This run uses the ASAP7 PDK with modified .lib files. The gates' delay, capacitance and power values were changed, so the results differ from those of the original ASAP7. The other PDK files (.lef, .gds, wire RC) are unchanged.

<file path="config.mk">
export PLATFORM = asap7
export DESIGN_NAME = mapped_write_through_cache_flat
export DESIGN_NICKNAME = d
export VERILOG_FILES = /design/src/rtl/mapped_write_through_cache_pkg.sv /design/src/rtl/mapped_write_through_cache_if.sv /design/src/rtl/mapped_write_through_cache_mem_region_decode.sv /design/src/rtl/mapped_write_through_cache.sv /design/src/flat_wrapper.sv
export SDC_FILE = /design/constraint.sdc
export NUM_CORES = 2
export LEC_CHECK = 0
export BUFFER_PORTS_ARGS = -buffer_cell BUFx3_ASAP7_75t_R
export CELL_PAD_IN_SITES_DETAIL_PLACEMENT = 1
export CELL_PAD_IN_SITES_GLOBAL_PLACEMENT = 1
export CORE_MARGIN = 2
export CORE_UTILIZATION = 45
export CORNER = TC
export CTS_BUF_LIST = BUFx4_ASAP7_75t_R
export DETAILED_ROUTE_END_ITERATION = 8
export PLACE_DENSITY = 0.86
export SYNTH_ARGS = -nofsm -noshare
export SYNTH_HDL_FRONTEND = slang
export SYNTH_HIERARCHICAL = 1
export SYNTH_MINIMUM_KEEP_SIZE = 0
export SYNTH_SLANG_ARGS = --single-unit
export TC_NLDM_LIB_FILES = /design/modified/asap7sc7p5t_AO_RVT_TT_nldm_211120.lib /design/modified/asap7sc7p5t_INVBUF_RVT_TT_nldm_220122.lib /design/modified/asap7sc7p5t_OA_RVT_TT_nldm_211120.lib /design/modified/asap7sc7p5t_SIMPLE_RVT_TT_nldm_211120.lib /design/modified/asap7sc7p5t_SEQ_RVT_TT_nldm_220123.lib
export TNS_END_PERCENT = 10
</file>
<file path="constraint.sdc">
# times in ps, capacitances in fF
create_clock -name clk -period 790 [get_ports clk]
set_input_delay 0 -clock clk [delete_from_list [all_inputs] [get_ports clk]]
set_output_delay 0 -clock clk [all_outputs]
set_load 10 [all_outputs]
</file>
<file path="src/rtl/mapped_write_through_cache_pkg.sv">
// Shared types and helpers for the direct-mapped write-through cache.
// CACHE_STATS_EN (optional macro) enables hit/miss counters in the top module.
package mapped_write_through_cache_pkg;

  typedef enum logic [1:0] {
    IDLE,
    FILL,
    WRITE,
    BYPASS_RD
  } cache_state_t;

  localparam logic [31:0] DEFAULT_UNCACHED_BASE = 32'h8000_0000;

  // Byte addresses are word-granular, so the tag covers addr[31:idx+2].
  function automatic int idx_bits(input int num_lines);
    return $clog2(num_lines);
  endfunction

  function automatic int tag_bits(input int num_lines);
    return 30 - $clog2(num_lines);
  endfunction

endpackage

</file>
<file path="src/rtl/mapped_write_through_cache_if.sv">
// Core-side request bus plus external-memory port of one cache instance.
interface mapped_write_through_cache_if #(
  parameter int WORD_SIZE = 32
);

  logic [31:0]          addr;
  logic [WORD_SIZE-1:0] data_in;
  logic                 re;
  logic                 wr;
  logic [WORD_SIZE-1:0] data_out;
  logic                 ready;
  logic                 cacheable;
  logic [31:0]          ext_addr;
  logic [WORD_SIZE-1:0] ext_data_out;
  logic [WORD_SIZE-1:0] ext_data_in;
  logic                 ext_re;
  logic                 ext_wr;
  logic                 ext_ack;

  modport slave (
    input  addr, data_in, re, wr, ext_data_in, ext_ack,
    output data_out, ready, cacheable, ext_addr, ext_data_out, ext_re, ext_wr
  );

  modport master (
    output addr, data_in, re, wr, ext_data_in, ext_ack,
    input  data_out, ready, cacheable, ext_addr, ext_data_out, ext_re, ext_wr
  );

endinterface

</file>
<file path="src/rtl/mapped_write_through_cache_mem_region_decode.sv">
// Address-region decoder: RAM below UNCACHED_BASE is cacheable, MMIO above is not.
module mem_region_decode
  import mapped_write_through_cache_pkg::*;
#(
  parameter logic [31:0] UNCACHED_BASE = DEFAULT_UNCACHED_BASE
) (
  input  logic [31:0] addr,
  output logic        cacheable
);

  assign cacheable = (addr < UNCACHED_BASE);

endmodule

</file>
<file path="src/rtl/mapped_write_through_cache.sv">
// Direct-mapped, one-word-line, write-through, no-write-allocate cache with MMIO bypass.
// Define CACHE_STATS_EN to add hit_count/miss_count outputs.
module mapped_write_through_cache
  import mapped_write_through_cache_pkg::*;
#(
  parameter int          WORD_SIZE     = 32,
  parameter int          NUM_LINES     = 64,
  parameter logic [31:0] UNCACHED_BASE = DEFAULT_UNCACHED_BASE
) (
  input  logic                          clk,
  input  logic                          rst,
  mapped_write_through_cache_if.slave   bus
`ifdef CACHE_STATS_EN
  ,
  output logic [31:0]                   hit_count,
  output logic [31:0]                   miss_count
`endif
);

  localparam int IDX   = idx_bits(NUM_LINES);
  localparam int TAG_W = tag_bits(NUM_LINES);

  logic [WORD_SIZE-1:0] line_data [NUM_LINES];
  logic [TAG_W-1:0]     line_tag  [NUM_LINES];
  logic [NUM_LINES-1:0] line_valid;

  cache_state_t state_q, state_d;

  logic [IDX-1:0]       index;
  logic [TAG_W-1:0]     tag;
  logic                 hit;
  logic                 region_cacheable;
  logic [31:0]          aligned_addr;
  logic                 fill_en;
  logic                 write_en;
  logic                 ready;
  logic [WORD_SIZE-1:0] data_out;
  logic                 ext_re;
  logic                 ext_wr;
  logic [31:0]          ext_addr;
  logic [WORD_SIZE-1:0] ext_data_out;

  mem_region_decode #(
    .UNCACHED_BASE (UNCACHED_BASE)
  ) u_region (
    .addr      (bus.addr),
    .cacheable (region_cacheable)
  );

  assign index        = bus.addr[IDX+1:2];
  assign tag          = bus.addr[31:IDX+2];
  assign hit          = line_valid[index] && (line_tag[index] == tag);
  assign aligned_addr = {bus.addr[31:2], 2'b00};

  always_ff @(posedge clk or posedge rst) begin
    if (rst) begin
      state_q <= IDLE;
    end else begin
      state_q <= state_d;
    end
  end

  always_comb begin
    state_d      = state_q;
    ready        = 1'b0;
    data_out     = '0;
    ext_re       = 1'b0;
    ext_wr       = 1'b0;
    ext_addr     = '0;
    ext_data_out = '0;
    fill_en      = 1'b0;
    write_en     = 1'b0;
    unique case (state_q)
      IDLE: begin
        if (bus.wr) begin
          state_d = WRITE;
        end else if (bus.re) begin
          if (region_cacheable && hit) begin
            ready    = 1'b1;
            data_out = line_data[index];
          end else if (region_cacheable) begin
            state_d = FILL;
          end else begin
            state_d = BYPASS_RD;
          end
        end else begin
          ready = 1'b1;
        end
      end
      FILL, BYPASS_RD: begin
        ext_re   = 1'b1;
        ext_addr = aligned_addr;
        if (bus.ext_ack) begin
          ready    = 1'b1;
          data_out = bus.ext_data_in;
          fill_en  = (state_q == FILL);
          state_d  = IDLE;
        end
      end
      WRITE: begin
        ext_wr       = 1'b1;
        ext_addr     = aligned_addr;
        ext_data_out = bus.data_in;
        if (bus.ext_ack) begin
          ready    = 1'b1;
          write_en = region_cacheable && hit;
          state_d  = IDLE;
        end
      end
      default: state_d = IDLE;
    endcase
  end

  // Line contents and tags deliberately have no reset; only valid bits do.
  always_ff @(posedge clk) begin
    if (fill_en) begin
      line_data[index] <= bus.ext_data_in;
      line_tag[index]  <= tag;
    end else if (write_en) begin
      line_data[index] <= bus.data_in;
    end
  end

  always_ff @(posedge clk or posedge rst) begin
    if (rst) begin
      line_valid <= '0;
    end else if (fill_en) begin
      line_valid[index] <= 1'b1;
    end
  end

`ifdef CACHE_STATS_EN
  logic read_hit_done;

  assign read_hit_done = (state_q == IDLE) && bus.re && !bus.wr && region_cacheable && hit;

  // A completed fill is by construction a completed cacheable read miss.
  always_ff @(posedge clk or posedge rst) begin
    if (rst) begin
      hit_count  <= '0;
      miss_count <= '0;
    end else begin
      if (read_hit_done) hit_count <= hit_count + 32'd1;
      if (fill_en)       miss_count <= miss_count + 32'd1;
    end
  end
`endif

  assign bus.ready        = ready;
  assign bus.data_out     = data_out;
  assign bus.cacheable    = region_cacheable;
  assign bus.ext_re       = ext_re;
  assign bus.ext_wr       = ext_wr;
  assign bus.ext_addr     = ext_addr;
  assign bus.ext_data_out = ext_data_out;

endmodule

</file>
<file path="src/flat_wrapper.sv">
// flat-port wrapper written by rule: the top's interface ports become plain ports
module mapped_write_through_cache_flat import mapped_write_through_cache_pkg::*;
#(
  parameter int          WORD_SIZE     = 32,
  parameter int          NUM_LINES     = 64,
  parameter logic [31:0] UNCACHED_BASE = DEFAULT_UNCACHED_BASE
)
  (clk, rst, bus_addr, bus_data_in, bus_re, bus_wr, bus_ext_data_in, bus_ext_ack, bus_data_out, bus_ready, bus_cacheable, bus_ext_addr, bus_ext_data_out, bus_ext_re, bus_ext_wr);
  mapped_write_through_cache_if #(.WORD_SIZE(WORD_SIZE)) bus_i ();
  input  logic clk;
  input  logic rst;
  input wire logic [$bits(bus_i.addr)-1:0] bus_addr;
  input wire logic [$bits(bus_i.data_in)-1:0] bus_data_in;
  input wire logic [$bits(bus_i.re)-1:0] bus_re;
  input wire logic [$bits(bus_i.wr)-1:0] bus_wr;
  input wire logic [$bits(bus_i.ext_data_in)-1:0] bus_ext_data_in;
  input wire logic [$bits(bus_i.ext_ack)-1:0] bus_ext_ack;
  output wire logic [$bits(bus_i.data_out)-1:0] bus_data_out;
  output wire logic [$bits(bus_i.ready)-1:0] bus_ready;
  output wire logic [$bits(bus_i.cacheable)-1:0] bus_cacheable;
  output wire logic [$bits(bus_i.ext_addr)-1:0] bus_ext_addr;
  output wire logic [$bits(bus_i.ext_data_out)-1:0] bus_ext_data_out;
  output wire logic [$bits(bus_i.ext_re)-1:0] bus_ext_re;
  output wire logic [$bits(bus_i.ext_wr)-1:0] bus_ext_wr;
  assign bus_i.addr = bus_addr;
  assign bus_i.data_in = bus_data_in;
  assign bus_i.re = bus_re;
  assign bus_i.wr = bus_wr;
  assign bus_i.ext_data_in = bus_ext_data_in;
  assign bus_i.ext_ack = bus_ext_ack;
  assign bus_data_out = bus_i.data_out;
  assign bus_ready = bus_i.ready;
  assign bus_cacheable = bus_i.cacheable;
  assign bus_ext_addr = bus_i.ext_addr;
  assign bus_ext_data_out = bus_i.ext_data_out;
  assign bus_ext_re = bus_i.ext_re;
  assign bus_ext_wr = bus_i.ext_wr;
  mapped_write_through_cache #(.WORD_SIZE(WORD_SIZE), .NUM_LINES(NUM_LINES), .UNCACHED_BASE(UNCACHED_BASE)) u_core (.clk(clk), .rst(rst), .bus(bus_i));
endmodule
</file>
<file path="asap7_excerpts/config.mk">
# Some lines of asap7/config.mk
# The design's config.mk overrides what is set with ?=.
export DONT_USE_CELLS          = *x1p*_ASAP7* *xp*_ASAP7*
export DONT_USE_CELLS          += SDF* ICG*
export MIN_ROUTING_LAYER       ?= M2
export MIN_CLK_ROUTING_LAYER   ?= M4
export MAX_ROUTING_LAYER       ?= M7
</file>
<file path="asap7_excerpts/tech.lef">
# Some lines of asap7/lef/asap7_tech_1x_201209.lef
LAYER M1
  TYPE ROUTING ;
  DIRECTION VERTICAL ;
  PITCH 0.036 ;
  WIDTH 0.018 ;
END M1
LAYER M2
  TYPE ROUTING ;
  DIRECTION HORIZONTAL ;
  WIDTH 0.018 ;
  PITCH 0.045 0.036 ;
END M2
LAYER M3
  TYPE ROUTING ;
  DIRECTION VERTICAL ;
  PITCH 0.036 ;
  WIDTH 0.018 ;
END M3
LAYER M4
  TYPE ROUTING ;
  DIRECTION HORIZONTAL ;
  PITCH 0.048 ;
  WIDTH 0.024 ;
END M4
LAYER M5
  TYPE ROUTING ;
  DIRECTION VERTICAL ;
  PITCH 0.048 ;
  WIDTH 0.024 ;
END M5
LAYER M6
  TYPE ROUTING ;
  DIRECTION HORIZONTAL ;
  PITCH 0.064 ;
  WIDTH 0.032 ;
END M6
LAYER M7
  TYPE ROUTING ;
  DIRECTION VERTICAL ;
  PITCH 0.064 ;
  WIDTH 0.032 ;
  TYPE ROUTING ;
  DIRECTION VERTICAL ;
END M7
# Some lines of asap7/lef/asap7sc7p5t_28_R_1x_220121a.lef
SITE asap7sc7p5t
  CLASS CORE ;
  SIZE 0.054 BY 0.270 ;
END asap7sc7p5t
</file>
<file path="asap7_excerpts/setRC.tcl">
# Some lines of asap7/setRC.tcl
# Resistance in kohm and capacitance in fF, per um of wire. Final timing uses extracted values instead.
set_layer_rc -layer M2 -resistance 4.62311E-02 -capacitance 1.84542E-01
set_layer_rc -layer M3 -resistance 3.63251E-02 -capacitance 1.53955E-01
set_layer_rc -layer M4 -resistance 2.03083E-02 -capacitance 1.89434E-01
set_layer_rc -layer M5 -resistance 1.93005E-02 -capacitance 1.71593E-01
set_layer_rc -layer M6 -resistance 1.18619E-02 -capacitance 1.76146E-01
set_layer_rc -layer M7 -resistance 1.25311E-02 -capacitance 1.47030E-01
set_wire_rc -signal -resistance 3.23151E-02 -capacitance 1.73323E-01
set_wire_rc -clock -resistance 5.13971E-02 -capacitance 1.44549E-01
</file>
<file path="asap7_excerpts/modified/cells.lib">
/* modified .lib: these are not the original PDK's values */
/* An excerpt, not the whole library; the values are the modified ones that the flow read. It holds,
   for a selection of cell families, the type with the most instances after synthesis. It also
   covers part of the worst setup path after layout. Some of that path's arcs have their delay
   table, with only the index points near the path's slews and loads. Where several tables fit an
   arc's edges, the slowest sets its delay; tables that set no delay on this path are left out.
   Further tables are examples, with their first few index points only. Units and nominal
   conditions, the same in each file, are given once. Other cells, attributes and tables are
   omitted. */
/* /design/modified/asap7sc7p5t_AO_RVT_TT_nldm_211120.lib (modified) */
library (asap7sc7p5t_AO_RVT_TT_nldm_211120) {
  delay_model : table_lookup;
  capacitive_load_unit (1,ff);
  leakage_power_unit : "1pW";
  time_unit : "1ps";
  voltage_unit : "1V";
  nom_voltage : 0.7;
  lu_table_template (delay_template_7x7_x1) {
    variable_1 : input_net_transition;
    variable_2 : total_output_net_capacitance;
  }
  power_lut_template (power_template_7x7_x1) {
    variable_1 : input_transition_time;
    variable_2 : total_output_net_capacitance;
  }
  cell (AO21x1_ASAP7_75t_R) {
    area : 0.08748;
    leakage_power () {
      value : 122.546;
    }
    pin (Y) {
      direction : output;
      function : "(A1 * A2) + (B)";
      internal_power () {
        related_pin : "B";
        when : "(!A1 * !A2)";
        rise_power (power_template_7x7_x1) {
          index_1 ("5, 10");
          index_2 ("0.72, 1.44");
          values ( \
            "0.0667075, 0.0693832", \
            "0.0639619, 0.0664864" \
          );
        }
      }
    }
    pin (A1) {
      direction : input;
      capacitance : 0.778435;
    }
    pin (A2) {
      direction : input;
      capacitance : 0.798028;
    }
    pin (B) {
      direction : input;
      capacitance : 0.799032;
    }
  }
  cell (AO32x1_ASAP7_75t_R) {
    area : 0.11664;
    pin (Y) {
      direction : output;
      function : "(A1 * A2 * A3) + (B1 * B2)";
      timing () {
        related_pin : "B2";
        timing_sense : positive_unate;
        timing_type : combinational;
        when : "(A1 * A2 * !A3 * B1)";
        cell_rise (delay_template_7x7_x1) {
          index_1 ("10, 20");
          index_2 ("2.88, 5.76");
          values ( \
            "69.5656, 93.7048", \
            "74.1217, 98.2807" \
          );
        }
      }
    }
    pin (A1) {
      direction : input;
      capacitance : 0.703359;
    }
    pin (A2) {
      direction : input;
      capacitance : 0.583621;
    }
    pin (A3) {
      direction : input;
      capacitance : 0.651458;
    }
    pin (B1) {
      direction : input;
      capacitance : 0.620271;
    }
    pin (B2) {
      direction : input;
      capacitance : 0.561586;
    }
  }
}
/* /design/modified/asap7sc7p5t_INVBUF_RVT_TT_nldm_220122.lib (modified) */
library (asap7sc7p5t_INVBUF_RVT_TT_nldm_211120) {
  lu_table_template (delay_template_7x7_x1) {
    variable_1 : input_net_transition;
    variable_2 : total_output_net_capacitance;
  }
  cell (BUFx12f_ASAP7_75t_R) {
    area : 0.26244;
    pin (Y) {
      direction : output;
      function : "A";
      timing () {
        related_pin : "A";
        timing_sense : positive_unate;
        timing_type : combinational;
        cell_rise (delay_template_7x7_x1) {
          index_1 ("40, 80, 160");
          index_2 ("5.76, 11.52");
          values ( \
            "29.3225, 32.4118", \
            "37.1509, 40.369", \
            "47.4785, 50.9902" \
          );
        }
      }
    }
    pin (A) {
      direction : input;
      capacitance : 2.22574;
    }
  }
  cell (BUFx2_ASAP7_75t_R) {
    area : 0.0729;
    leakage_power () {
      value : 76.3986;
    }
    pin (Y) {
      direction : output;
      function : "A";
    }
    pin (A) {
      direction : input;
      capacitance : 0.507565;
    }
  }
  cell (INVx1_ASAP7_75t_R) {
    area : 0.04374;
    leakage_power () {
      value : 51.6704;
    }
    pin (Y) {
      direction : output;
      function : "!A";
    }
    pin (A) {
      direction : input;
      capacitance : 0.663323;
    }
  }
  cell (INVx2_ASAP7_75t_R) {
    area : 0.05832;
    pin (Y) {
      direction : output;
      function : "!A";
      timing () {
        related_pin : "A";
        timing_sense : negative_unate;
        timing_type : combinational;
        cell_rise (delay_template_7x7_x1) {
          index_1 ("20, 40, 80");
          index_2 ("1.44, 2.88");
          values ( \
            "17.8238, 23.8589", \
            "23.9389, 32.3344", \
            "32.2401, 43.8606" \
          );
        }
      }
    }
    pin (A) {
      direction : input;
      capacitance : 1.27631;
    }
  }
}
/* /design/modified/asap7sc7p5t_OA_RVT_TT_nldm_211120.lib (modified) */
library (asap7sc7p5t_OA_RVT_TT_nldm_211120) {
  lu_table_template (delay_template_7x7_x1) {
    variable_1 : input_net_transition;
    variable_2 : total_output_net_capacitance;
  }
  cell (OA22x2_ASAP7_75t_R) {
    area : 0.1458;
    leakage_power () {
      value : 91.5998;
    }
    pin (Y) {
      direction : output;
      function : "(A1 * B1) + (A1 * B2) + (A2 * B1) + (A2 * B2)";
    }
    pin (A1) {
      direction : input;
      capacitance : 0.607431;
    }
    pin (A2) {
      direction : input;
      capacitance : 0.650308;
    }
    pin (B1) {
      direction : input;
      capacitance : 0.555169;
    }
    pin (B2) {
      direction : input;
      capacitance : 0.615671;
    }
  }
  cell (OAI22x1_ASAP7_75t_R) {
    area : 0.1458;
    pin (Y) {
      direction : output;
      function : "(!A1 * !A2) + (!B1 * !B2)";
      timing () {
        related_pin : "A1";
        timing_sense : negative_unate;
        timing_type : combinational;
        when : "(!A2 * B1 * !B2)";
        cell_fall (delay_template_7x7_x1) {
          index_1 ("40, 80");
          index_2 ("1.44, 2.88, 5.76");
          values ( \
            "40.4101, 50.6339, 67.6407", \
            "52.9127, 66.7893, 89.0278" \
          );
        }
      }
    }
    pin (A1) {
      direction : input;
      capacitance : 1.188;
    }
    pin (A2) {
      direction : input;
      capacitance : 1.3411;
    }
    pin (B1) {
      direction : input;
      capacitance : 1.08641;
    }
    pin (B2) {
      direction : input;
      capacitance : 1.24519;
    }
  }
}
/* /design/modified/asap7sc7p5t_SIMPLE_RVT_TT_nldm_211120.lib (modified) */
library (asap7sc7p5t_SIMPLE_RVT_TT_nldm_211120) {
  lu_table_template (delay_template_7x7_x1) {
    variable_1 : input_net_transition;
    variable_2 : total_output_net_capacitance;
  }
  power_lut_template (power_template_7x7_x1) {
    variable_1 : input_transition_time;
    variable_2 : total_output_net_capacitance;
  }
  cell (AND2x2_ASAP7_75t_R) {
    area : 0.08748;
    leakage_power () {
      value : 94.3652;
    }
    pin (Y) {
      direction : output;
      function : "(A * B)";
    }
    pin (A) {
      direction : input;
      capacitance : 0.531659;
    }
    pin (B) {
      direction : input;
      capacitance : 0.578954;
    }
  }
  cell (AND4x2_ASAP7_75t_R) {
    area : 0.11664;
    pin (Y) {
      direction : output;
      function : "(A * B * C * D)";
      timing () {
        related_pin : "A";
        timing_sense : positive_unate;
        timing_type : combinational;
        cell_rise (delay_template_7x7_x1) {
          index_1 ("10, 20, 40");
          index_2 ("2.88, 5.76");
          values ( \
            "45.0974, 54.0741", \
            "48.0731, 57.04", \
            "54.908, 63.8516" \
          );
        }
      }
    }
    pin (A) {
      direction : input;
      capacitance : 0.653512;
    }
    pin (B) {
      direction : input;
      capacitance : 0.606271;
    }
    pin (C) {
      direction : input;
      capacitance : 0.603551;
    }
    pin (D) {
      direction : input;
      capacitance : 0.622398;
    }
  }
  cell (NAND2x1_ASAP7_75t_R) {
    area : 0.08748;
    leakage_power () {
      value : 97.622;
    }
    pin (Y) {
      direction : output;
      function : "(!A) + (!B)";
      timing () {
        related_pin : "A";
        timing_sense : negative_unate;
        timing_type : combinational;
        cell_rise (delay_template_7x7_x1) {
          index_1 ("5, 10, 20");
          index_2 ("0.72, 1.44");
          values ( \
            "13.8015, 17.7439", \
            "16.083, 20.1548", \
            "20.9484, 24.9435" \
          );
        }
      }
    }
    pin (A) {
      direction : input;
      capacitance : 1.24763;
    }
    pin (B) {
      direction : input;
      capacitance : 1.24782;
    }
  }
  cell (NOR2x1_ASAP7_75t_R) {
    area : 0.08748;
    leakage_power () {
      value : 41.0314;
    }
    pin (Y) {
      direction : output;
      function : "(!A * !B)";
      internal_power () {
        related_pin : "B";
        rise_power (power_template_7x7_x1) {
          index_1 ("5, 10");
          index_2 ("0.72, 1.44");
          values ( \
            "0.250889, 0.255806", \
            "0.242935, 0.250501" \
          );
        }
      }
    }
    pin (A) {
      direction : input;
      capacitance : 1.08147;
    }
    pin (B) {
      direction : input;
      capacitance : 1.09855;
    }
  }
  cell (NOR3x1_ASAP7_75t_R) {
    area : 0.16038;
    pin (Y) {
      direction : output;
      function : "(!A * !B * !C)";
      timing () {
        related_pin : "A";
        timing_sense : negative_unate;
        timing_type : combinational;
        cell_rise (delay_template_7x7_x1) {
          index_1 ("10, 20, 40");
          index_2 ("0.72, 1.44, 2.88");
          values ( \
            "13.558, 17.5191, 24.9501", \
            "16.6499, 21.2051, 28.6679", \
            "20.804, 26.4632, 35.9811" \
          );
        }
      }
    }
    pin (A) {
      direction : input;
      capacitance : 1.42111;
    }
    pin (B) {
      direction : input;
      capacitance : 1.38047;
    }
    pin (C) {
      direction : input;
      capacitance : 1.33402;
    }
  }
  cell (OR3x1_ASAP7_75t_R) {
    area : 0.08748;
    leakage_power () {
      value : 52.3568;
    }
    pin (Y) {
      direction : output;
      function : "(A) + (B) + (C)";
    }
    pin (A) {
      direction : input;
      capacitance : 0.709811;
    }
    pin (B) {
      direction : input;
      capacitance : 0.663674;
    }
    pin (C) {
      direction : input;
      capacitance : 0.664018;
    }
  }
  cell (OR5x1_ASAP7_75t_R) {
    area : 0.11664;
    pin (Y) {
      direction : output;
      function : "(A) + (B) + (C) + (D) + (E)";
      timing () {
        related_pin : "B";
        timing_sense : positive_unate;
        timing_type : combinational;
        cell_fall (delay_template_7x7_x1) {
          index_1 ("40, 80");
          index_2 ("0.72, 1.44");
          values ( \
            "57.4276, 62.8088", \
            "66.7021, 72.3172" \
          );
        }
      }
    }
    pin (A) {
      direction : input;
      capacitance : 0.619993;
    }
    pin (B) {
      direction : input;
      capacitance : 0.5636;
    }
    pin (C) {
      direction : input;
      capacitance : 0.561607;
    }
    pin (D) {
      direction : input;
      capacitance : 0.562363;
    }
    pin (E) {
      direction : input;
      capacitance : 0.607133;
    }
  }
  cell (TIEHIx1_ASAP7_75t_R) {
    area : 0.04374;
    leakage_power () {
      value : 0.447185;
    }
    pin (H) {
      direction : output;
      function : "1";
    }
  }
  cell (XNOR2x2_ASAP7_75t_R) {
    area : 0.16038;
    leakage_power () {
      value : 141.922;
    }
    pin (Y) {
      direction : output;
      function : "(A * B) + (!A * !B)";
      timing () {
        related_pin : "A";
        timing_sense : positive_unate;
        timing_type : combinational;
        when : "B";
        cell_rise (delay_template_7x7_x1) {
          index_1 ("5, 10, 20");
          index_2 ("1.44, 2.88, 5.76");
          values ( \
            "25.6957, 30.0322, 37.4794", \
            "27.0505, 31.3865, 38.8352", \
            "29.6885, 34.0101, 41.431" \
          );
        }
      }
    }
    pin (A) {
      direction : input;
      capacitance : 1.31308;
    }
    pin (B) {
      direction : input;
      capacitance : 1.26947;
    }
  }
}
/* /design/modified/asap7sc7p5t_SEQ_RVT_TT_nldm_220123.lib (modified) */
library (asap7sc7p5t_SEQ_RVT_TT_nldm_220123) {
  lu_table_template (delay_template_7x7) {
    variable_1 : input_net_transition;
    variable_2 : total_output_net_capacitance;
  }
  power_lut_template (passive_power_template_7x1) {
    variable_1 : input_transition_time;
  }
  cell (DFFASRHQNx1_ASAP7_75t_R) {
    area : 0.37908;
    pin (QN) {
      direction : output;
      function : "IQN";
      timing () {
        related_pin : "CLK";
        timing_sense : non_unate;
        timing_type : rising_edge;
        cell_fall (delay_template_7x7) {
          index_1 ("10, 20, 40, 80");
          index_2 ("0.72, 1.44");
          values ( \
            "61.0514, 67.6394", \
            "64.8453, 71.4351", \
            "71.2388, 77.8365", \
            "80.5036, 87.1231" \
          );
        }
      }
    }
    pin (CLK) {
      direction : input;
      capacitance : 0.45827;
    }
    pin (D) {
      direction : input;
      capacitance : 0.556062;
    }
    pin (RESETN) {
      direction : input;
      capacitance : 0.732392;
    }
    pin (SETN) {
      direction : input;
      capacitance : 1.06866;
    }
    ff (IQN,IQNN) {
      clear : "!SETN";
      clocked_on : "CLK";
      next_state : "!D";
      preset : "!RESETN";
    }
  }
  cell (DFFHQNx1_ASAP7_75t_R) {
    area : 0.2916;
    leakage_power () {
      value : 179.195;
    }
    pin (QN) {
      direction : output;
      function : "IQN";
    }
    pin (CLK) {
      direction : input;
      capacitance : 0.469989;
      internal_power () {
        when : "(!D * !QN)";
        fall_power (passive_power_template_7x1) {
          index_1 ("5, 10, 20");
          values ( \
            "0.556622, 0.553293, 0.547571" \
          );
        }
      }
    }
    pin (D) {
      direction : input;
      capacitance : 0.553234;
    }
    ff (IQN,IQNN) {
      clocked_on : "CLK";
      next_state : "!D";
    }
  }
}
</file>
Results with the modified .lib:
-- Word level (Yosys, flattened, before mapping)
Memories as Yosys holds them, arrays and structs flattened.
Index checks and enable logic that the tools add are counted.
- flip-flop bits (word level): 66
- RAM bits: 3584
- input bits: 101
- output and inout bits: 100
- logic and storage cells: 57
- memories: 2
- order comparisons: 3
- equal/unequal tests: 7
- muxes and demuxes: 34
- bitwise logic cells: 2
- reduce and logical (&&, ||, !) cells: 7
- memories (memory ; depth ; width ; read ports ; clocked after memory_dff ; wr ports ; RTL line ; RTL):
    u_core.line_data ; 64 ; 32 ; 1 ; 0 ; 1 ; mapped_write_through_cache.sv:23 ; logic [WORD_SIZE-1:0] line_data [NUM_LINES];
    u_core.line_tag ; 64 ; 24 ; 1 ; 0 ; 1 ; mapped_write_through_cache.sv:24 ; logic [TAG_W-1:0] line_tag [NUM_LINES];
- operator list (operator ; number):
    $mux 32 ; 7
    $or 64x64->64 ; 1
    $pmux 32 s2 ; 1
    $lt 32x32->1 const B ; 1
    $eq 24x24->1 ; 1
    $mux 1 ; 17
    $mux 2 ; 5
    $lt 6x7->1 const B ; 1
    $bmux 1 s6 ; 1
    $demux 1 s6 ; 1
    $ge 6x1->1 const B ; 1
    $ne 3x3->1 const B ; 2
    $eq 2x2->1 const B ; 2
    $pmux 2 s2 ; 1
    $logic_and 1x1->1 ; 3
    $reduce_and 3->1 ; 1
    $reduce_or 3->1 ; 1
    $eq 2x1->1 const B ; 1
    $logic_not 2->1 ; 1
    $ne 2x1->1 const B ; 1
    $pmux 1 s2 ; 1
    $reduce_or 2->1 ; 1
    $or 1x1->1 ; 1

-- Depth between registers and ports, before layout
- word-level depth: 10
- mapped depth: 20
- depth with buffers taken out: 11

-- Modules after synthesis
The synthesis kept the hierarchy.
- modules (own cells, without submodules) (module ; instances ; cells an instance ; area an instance (um^2)):
    mapped_write_through_cache ; 1 ; 15999 ; 2360.692
    mem_region_decode ; 1 ; 1 ; 0.073

-- Worst setup path before layout
Ideal clock, no wire load.
- path type: input to register
- from: input port bus_addr[3]
- to: memory u_core.line_data[30][3]
- setup time: 24.0 ps
- arrival: 803.3 ps
- required time: 766.0 ps
- setup slack: -37.3 ps
- stages: 17
- buffers on the path: 7
- path through: BUFx3 > BUFx6f > BUFx3 > AND2x2 > BUFx2 > AO22x1 > AOI221x1 > OA211x2 > OR4x1 > AO221x1 > OR3x1 > OR4x1 > BUFx6f > BUFx12f > AOI21x1 > BUFx6f > OA21x2
- cells in the longest elaborated chain, start to end: 10
- elaborated cells between the ends (all ways): 14
- RTL lines (what ; RTL line ; RTL):
    start, declared ; flat_wrapper.sv:12 ; input wire logic [$bits(bus_i.addr)-1:0] bus_addr;
    $mem_v2 64x24 / $bmux 1 s6 (equally long branches) ; - ;
    $eq 24x24->1 / $mux 1 (equally long branches) ; mapped_write_through_cache.sv:52 ; assign hit = line_valid[index] && (line_tag[index] == tag);
    $logic_and 1x1->1 ; mapped_write_through_cache.sv:52 ;
    $logic_and 1x1->1 ; mapped_write_through_cache.sv:106 ; write_en = region_cacheable && hit;
    $mux 1 ; mapped_write_through_cache.sv:104 ; if (bus.ext_ack) begin
    $mux 1 ; mapped_write_through_cache.sv:73 ; unique case (state_q)
    $mux 1 ; mapped_write_through_cache.sv:119 ; end else if (write_en) begin
    $mux 1 ; mapped_write_through_cache.sv:116 ; if (fill_en) begin
    $mux 1 (not written as such) ; mapped_write_through_cache.sv:120 ; line_data[index] <= bus.data_in;
    $mux 32 (no line) / $or 1x1->1 (equally long branches) ; - ;
    end, declared ; mapped_write_through_cache.sv:23 ;
Parallel ways exist; a longest one is shown, timed or not. The select of a mux whose other input is x is not followed.

-- Final worst setup path
- from: register u_core.line_valid[63]
- to: output port bus_data_out[29]
- cells in the longest elaborated chain, start to end: 8
- RTL lines (what ; RTL line ; RTL):
    start, declared ; mapped_write_through_cache.sv:25 ; logic [NUM_LINES-1:0] line_valid;
    start signal, assigned ; mapped_write_through_cache.sv:126 ; line_valid <= '0;
    start signal, assigned by index ; mapped_write_through_cache.sv:128 ; line_valid[index] <= 1'b1;
    $bmux 1 s6 ; mapped_write_through_cache.sv:52 ;
    $mux 1 (not written as such) ; mapped_write_through_cache.sv:52 ;
    $logic_and 1x1->1 ; mapped_write_through_cache.sv:52 ;
    $logic_and 1x1->1 ; mapped_write_through_cache.sv:78 ; if (region_cacheable && hit) begin
    $mux 32 ; mapped_write_through_cache.sv:78 ;
    $mux 32 ; mapped_write_through_cache.sv:77 ; end else if (bus.re) begin
    $mux 32 ; mapped_write_through_cache.sv:75 ; if (bus.wr) begin
    $pmux 32 s2 ; mapped_write_through_cache.sv:73 ;
    end, declared ; flat_wrapper.sv:18 ; output wire logic [$bits(bus_i.data_out)-1:0] bus_data_out;
No other way between the ends. The select of a mux whose other input is x is not followed.

-- Use of the excerpt's cells after synthesis
- cells by type (cell type ; number ; area (um^2)):
    DFFHQNx1 ; 3584 ; 1045.094
    AO21x1 ; 1795 ; 157.027
    BUFx2 ; 1572 ; 114.599
    NOR2x1 ; 1566 ; 136.994
    OA22x2 ; 607 ; 88.501
    INVx1 ; 571 ; 24.976
    OAI22x1 ; 515 ; 75.087
    NAND2x1 ; 352 ; 30.793
    AND2x2 ; 341 ; 29.831
    OR3x1 ; 320 ; 27.994
    AO32x1 ; 127 ; 14.813
    DFFASRHQNx1 ; 66 ; 25.019
    NOR3x1 ; 13 ; 2.085
    OR5x1 ; 9 ; 1.050
    XNOR2x2 ; 3 ; 0.481
    INVx2 ; 2 ; 0.117
    BUFx12f ; 1 ; 0.262
    TIEHIx1 ; 1 ; 0.044
    other types (35) ; 4555 ; 585.999
    all cells ; 16000 ; 2360.764

-- Cell delays on the worst setup path of the routed design
Extracted parasitics: loads include the wires, and delays are computed at the effective capacitance, not at the whole load.
- path type: register to output
- clock arrival at the launching flip-flop: 240.5 ps
- arcs (cell type ; pins ; transitions ; wire delay to the input (ps) ; input slew (ps) ; fanout ; output load (fF) ; cell delay (ps)):
    DFFASRHQNx1 ; CLK->QN ; rise->fall ; 0.0 ; 22.9 ; 1 ; 1.31 ; 71.1
    INVx2 ; A->Y ; fall->rise ; 0.1 ; 29.8 ; 2 ; 2.45 ; 25.7
    AO221x1 ; A1->Y ; rise->rise ; 0.5 ; 29.9 ; 1 ; 1.59 ; 77.4
    OA31x2 ; B1->Y ; rise->rise ; 0.3 ; 43.8 ; 1 ; 3.41 ; 80.2
    OAI22x1 ; A1->Y ; rise->fall ; 1.1 ; 45.9 ; 1 ; 1.86 ; 45.3
    OR5x1 ; B->Y ; fall->fall ; 0.4 ; 62.3 ; 1 ; 1.27 ; 66.8
    OR4x1 ; D->Y ; fall->fall ; 0.2 ; 25.2 ; 1 ; 3.41 ; 63.4
    AO221x1 ; C->Y ; fall->fall ; 0.9 ; 40.5 ; 2 ; 1.83 ; 87.0
    BUFx3 ; A->Y ; fall->fall ; 0.2 ; 44.2 ; 1 ; 1.64 ; 34.4
    NOR3x1 ; A->Y ; fall->rise ; 0.2 ; 11.5 ; 2 ; 1.82 ; 20.0
    AND4x2 ; A->Y ; rise->rise ; 0.2 ; 30.3 ; 2 ; 3.73 ; 53.9
    AND4x1 ; A->Y ; rise->rise ; 1.1 ; 32.7 ; 1 ; 1.69 ; 45.4
    BUFx6f ; A->Y ; rise->rise ; 0.2 ; 27.8 ; 6 ; 16.41 ; 30.0
    BUFx12f ; A->Y ; rise->rise ; 16.1 ; 60.8 ; 7 ; 6.10 ; 33.4
    AO32x1 ; B2->Y ; rise->rise ; 0.4 ; 13.5 ; 1 ; 4.50 ; 84.3
    BUFx3 ; A->Y ; rise->rise ; 1.1 ; 98.2 ; 1 ; 10.52 ; 55.6
- arrival: 1138.9 ps
- required time: 790.0 ps
- setup slack: -348.9 ps

Results with the modified .lib:
==> results_dict.tcl <==
set metrics [dict create \
    finClkSkew_ps 30.1 \
    slew_violations 42 \
    ir_drop_mv 1.71 \
    period_needed_ps 1139 \
    setup_tns_ps -329742 \
    wirelength_mm 94.3 \
    hp-start "bus_ext_data_in[25]" \
    cap_violations 0 \
    fin_util 0.516 \
    hold_depth 9 \
    cts_max_path_buffers 4 \
    totalPowerFinal_mw 12.4 \
    numCtsBuffers 651 \
    fin_crit_sh 1.44 \
    drt_pre_antenna_iters 6 \
    multi_input_area_mm2 0.00109 \
    synth_top_area_share 0.443 \
    cp_max_fo 7 \
    setup_slack_ps -349 \
    yosys_register_bits 3650 \
    drt_iter0_markers 5808 \
    synth_cell_types 53 \
    clkTransAtPathRegs_ps 25 \
    ff_latch_area_mm2 0.00107 \
    grt_pass1_vias 175113 \
    relSlewSlack -0.0881 \
    power.density_mw_per_mm2 4610 \
    finish.instance_area_mm2 0.00269 \
    setup_viol 2081 \
    hold_violations 0 \
    avgSynthCellArea_um2 0.148 \
    synth_area_leaders "DFFHQNx1 44%, AOI22x1 10%, AO21x1 6.7%, NOR2x1 5.8%, BUFx2 4.9%" \
    synthArstFlopShare 0.0181 \
    routed_via_density 10.3 \
    vias 200183 \
    cpLargestDelayFamily "compound AO/OA/AOI/OAI gates" \
    critical_path_class "reg2out" \
    cts-htree-levels 6 \
    hold_path_end "u_core/line_data[25][25]" \
    cts_root_buf "BUFx4" \
    area_growth_pct 13.9 \
    path_buf_inv 5 \
    cts_tree "built" \
    drive_gt1_frac 0.378 \
    startpoint_type "register" \
    fillCellCount 30792 \
    syn_inst 16000 \
    antennaDiodeCount 0 \
    r2r_slack_ps -187 \
    yosysTopAreaCell "DFFHQNx1" \
    die_x_um 76.4 \
    core.rowCount 267 \
    grt_max_degree 110 \
    p_leak_nw 1950 \
    grt_overflow 0 \
    endpoint_kind "output pin" \
    grt_pass1_wl_mm 125 \
    ant_nets 0 \
    globalRouteTotalUtil 0.178 \
    required_ps 790 \
    insertion_delay_ps 241 \
    netlist_area_mm2 0.00236 \
    placed_area_mm2 0.00248 \
    regToRegStartpoint "u_core/line_tag[57][0]" \
    tightest_slew_ps 348 \
    ff2ff_path_depth 17 \
    cts.sinks 3650 \
    critPathSlowestCell "AO221x1" \
    crit_arrival_ps 1139 \
    outcome "complete, but fails checks" \
    place_inst 17407 \
    dp_slack_ps -210 \
    die-area_mm2 0.00584 \
    portBuffers 196 \
    initial_core_util 0.453 \
    r2r_end "u_core/line_data[18][11]" \
    max_freq_mhz 878 \
    ios 201 \
    path_cells "INVx2, AO221x1, OA31x2, OAI22x1, OR5x1, OR4x1, AO221x1, BUFx3, NOR3x1, AND4x2, AND4x1, BUFx6f, BUFx12f, AO32x1, BUFx3" \
    rsz0062_at_grt "yes" \
    core_area_mm2 0.00522 \
    ys_warn_count 34 \
    violations "slew limit, setup timing" \
    yosysSeqAreaShare 0.453 \
    hp-class "in2reg" \
    stdcell_count 19408 \
    die-height_um 76.4 \
    dpl.hpwl_mm 54.8 \
    whs_ps 14.9 \
    wl_per_cell_um 4.86 \
    place.gp.congestion 0.658 \
    drc 0 \
    synthFlopType "DFFHQNx1" \
    final_nets 18245 \
    max_stage_delay_ps 87 \
]
-- cell type report --
| type | count | area share |
|---|---|---|
| clock buffers | 994 | 0.0377 |
| clock inverters | 120 | 0.00312 |
| inverters | 576 | 0.00965 |
| multi-input cells | 9638 | 0.405 |
| flip-flops and latches | 3650 | 0.398 |
| well taps | 803 | 0.00871 |
| tie cells | 68 | 0.00111 |
| repair buffers | 3559 | 0.137 |
-- cell usage in the layout (no fill, tap or decap), types with 18 or more instances in the layout --
| master | n |
|---|---|
| AO22x1 | 40 |
| DFFASRHQNx1 | 66 |
| BUFx4 | 1003 |
| BUFx2 | 692 |
| AO33x2 | 54 |
| OA211x2 | 170 |
| OA222x2 | 22 |
| BUFx4f | 18 |
| OR4x1 | 178 |
| AOI22x1 | 1647 |
| NAND2x1 | 350 |
| BUFx3 | 2025 |
| AND4x1 | 230 |
| AO21x1 | 1792 |
| AND2x2 | 341 |
| OAI21x1 | 127 |
| AND3x1 | 145 |
| OAI22x1 | 515 |
| TIEHIx1 | 66 |
| BUFx6f | 642 |
| INVx4 | 18 |
| OR2x2 | 110 |
| OA33x2 | 593 |
| BUFx12f | 151 |
| NOR2x1 | 1565 |
| AO32x1 | 125 |
| INVx2 | 19 |
| AOI21x1 | 121 |
| DFFHQNx1 | 3584 |
| OA22x2 | 607 |
| OA21x2 | 417 |
| OR3x1 | 320 |
| AO31x2 | 35 |
| INVx3 | 20 |
| INVx1 | 623 |
| AO221x1 | 31 |
-- cells in the mapped netlist (42+ instances only) --
| library cell | number |
|---|---|
| DFFHQNx1 | 3584 |
| OR4x1 | 179 |
| AND3x1 | 146 |
| AO32x1 | 127 |
| BUFx4f | 86 |
| OAI21x1 | 127 |
| OR2x2 | 110 |
| OA21x2 | 417 |
| BUFx2 | 1572 |
| OR3x1 | 320 |
| BUFx6f | 154 |
| OA33x2 | 593 |
| OA22x2 | 607 |
| AOI21x1 | 121 |
| AND2x2 | 341 |
| NAND2x1 | 352 |
| OA211x2 | 170 |
| NOR2x1 | 1566 |
| AO22x1 | 42 |
| AO21x1 | 1795 |
| AOI22x1 | 1647 |
| INVx1 | 571 |
| OAI22x1 | 515 |
| BUFx3 | 267 |
| AND4x1 | 231 |
| DFFASRHQNx1 | 66 |
| AO33x2 | 54 |
-- kinds of logic after synthesis --
logic type / after synthesis / synth area share
simple gates: 3278 / 0.125
flops: 3650 / 0.453
other cells: 2 / 0.0000371
buf+inv: 2710 / 0.0855
compound gates: 6354 / 0.336
xor+xnor: 6 / 0.000408
-- worst reg2reg max path, stage by stage (launching register included) --
cell and delay, ps:
DFFHQNx1 66, AND2x2 33, AO21x1 50, OA221x2 88, AO32x1 87, AO221x1 97, OR3x1 51, BUFx3 27
AO211x2 49, OR4x1 52, OR4x2 76, BUFx12f 38, BUFx12f 45, BUFx12f 27, OAI22x1 36, BUFx6f 48
BUFx6f 51, AOI22x1 38
-- registers in the layout (all words and copies together) (netlist names) --
name,flops
u_core/line_tag,1536
u_core/line_data,2048
u_core/state_q,2
u_core/line_valid,64
-- what timing repair did --
action | 4_1_cts | 5_1_grt
setup buffers | 71 | 60
hold buffers | 697 | 1
pin swaps | 102 | 66
cloned | 44 | 25
endpoints found under the hold margin | 3628 | 1
endpoints found under the setup margin | 2082 | 2082
-- worst max-delay path by stage --
stage                                 from                        to  slack, ps  depth (start not counted)
floorplan                      bus_addr[3]   u_core/line_data[30][3]        -14                         17
global placement               bus_addr[3]  u_core/line_data[39][12]       -202                         18
detailed placement             bus_addr[3]  u_core/line_data[33][12]       -210                         18
CTS                 u_core/line_tag[57][0]          bus_data_out[23]       -331                         15
global route        u_core/line_tag[57][0]          bus_data_out[25]       -355                         15
finish               u_core/line_valid[63]          bus_data_out[29]       -349                         15
-- power breakdown --
part | total (mW) | internal [mW] | leakage, nW | switching [mW]
Combinational | 2.19 | 0.842 | 1270 | 1.34
Clock | 3.85 | 1.67 | 73.6 | 2.18
Sequential | 6.37 | 6.00 | 607 | 0.365
Total | 12.4 | 8.51 | 1950 | 3.89
-- layer usage --
metal	GRT usage	share of wire	wire, µm
M4	0.0982	0.20	19300
M7	0.00713	0.0062	589
M5	0.0806	0.079	7410
M3	0.345	0.45	42700
M6	0.00580	0.0069	650
M2	0.345	0.25	23700
No activity file was read; power rests on OpenSTA's default activity.
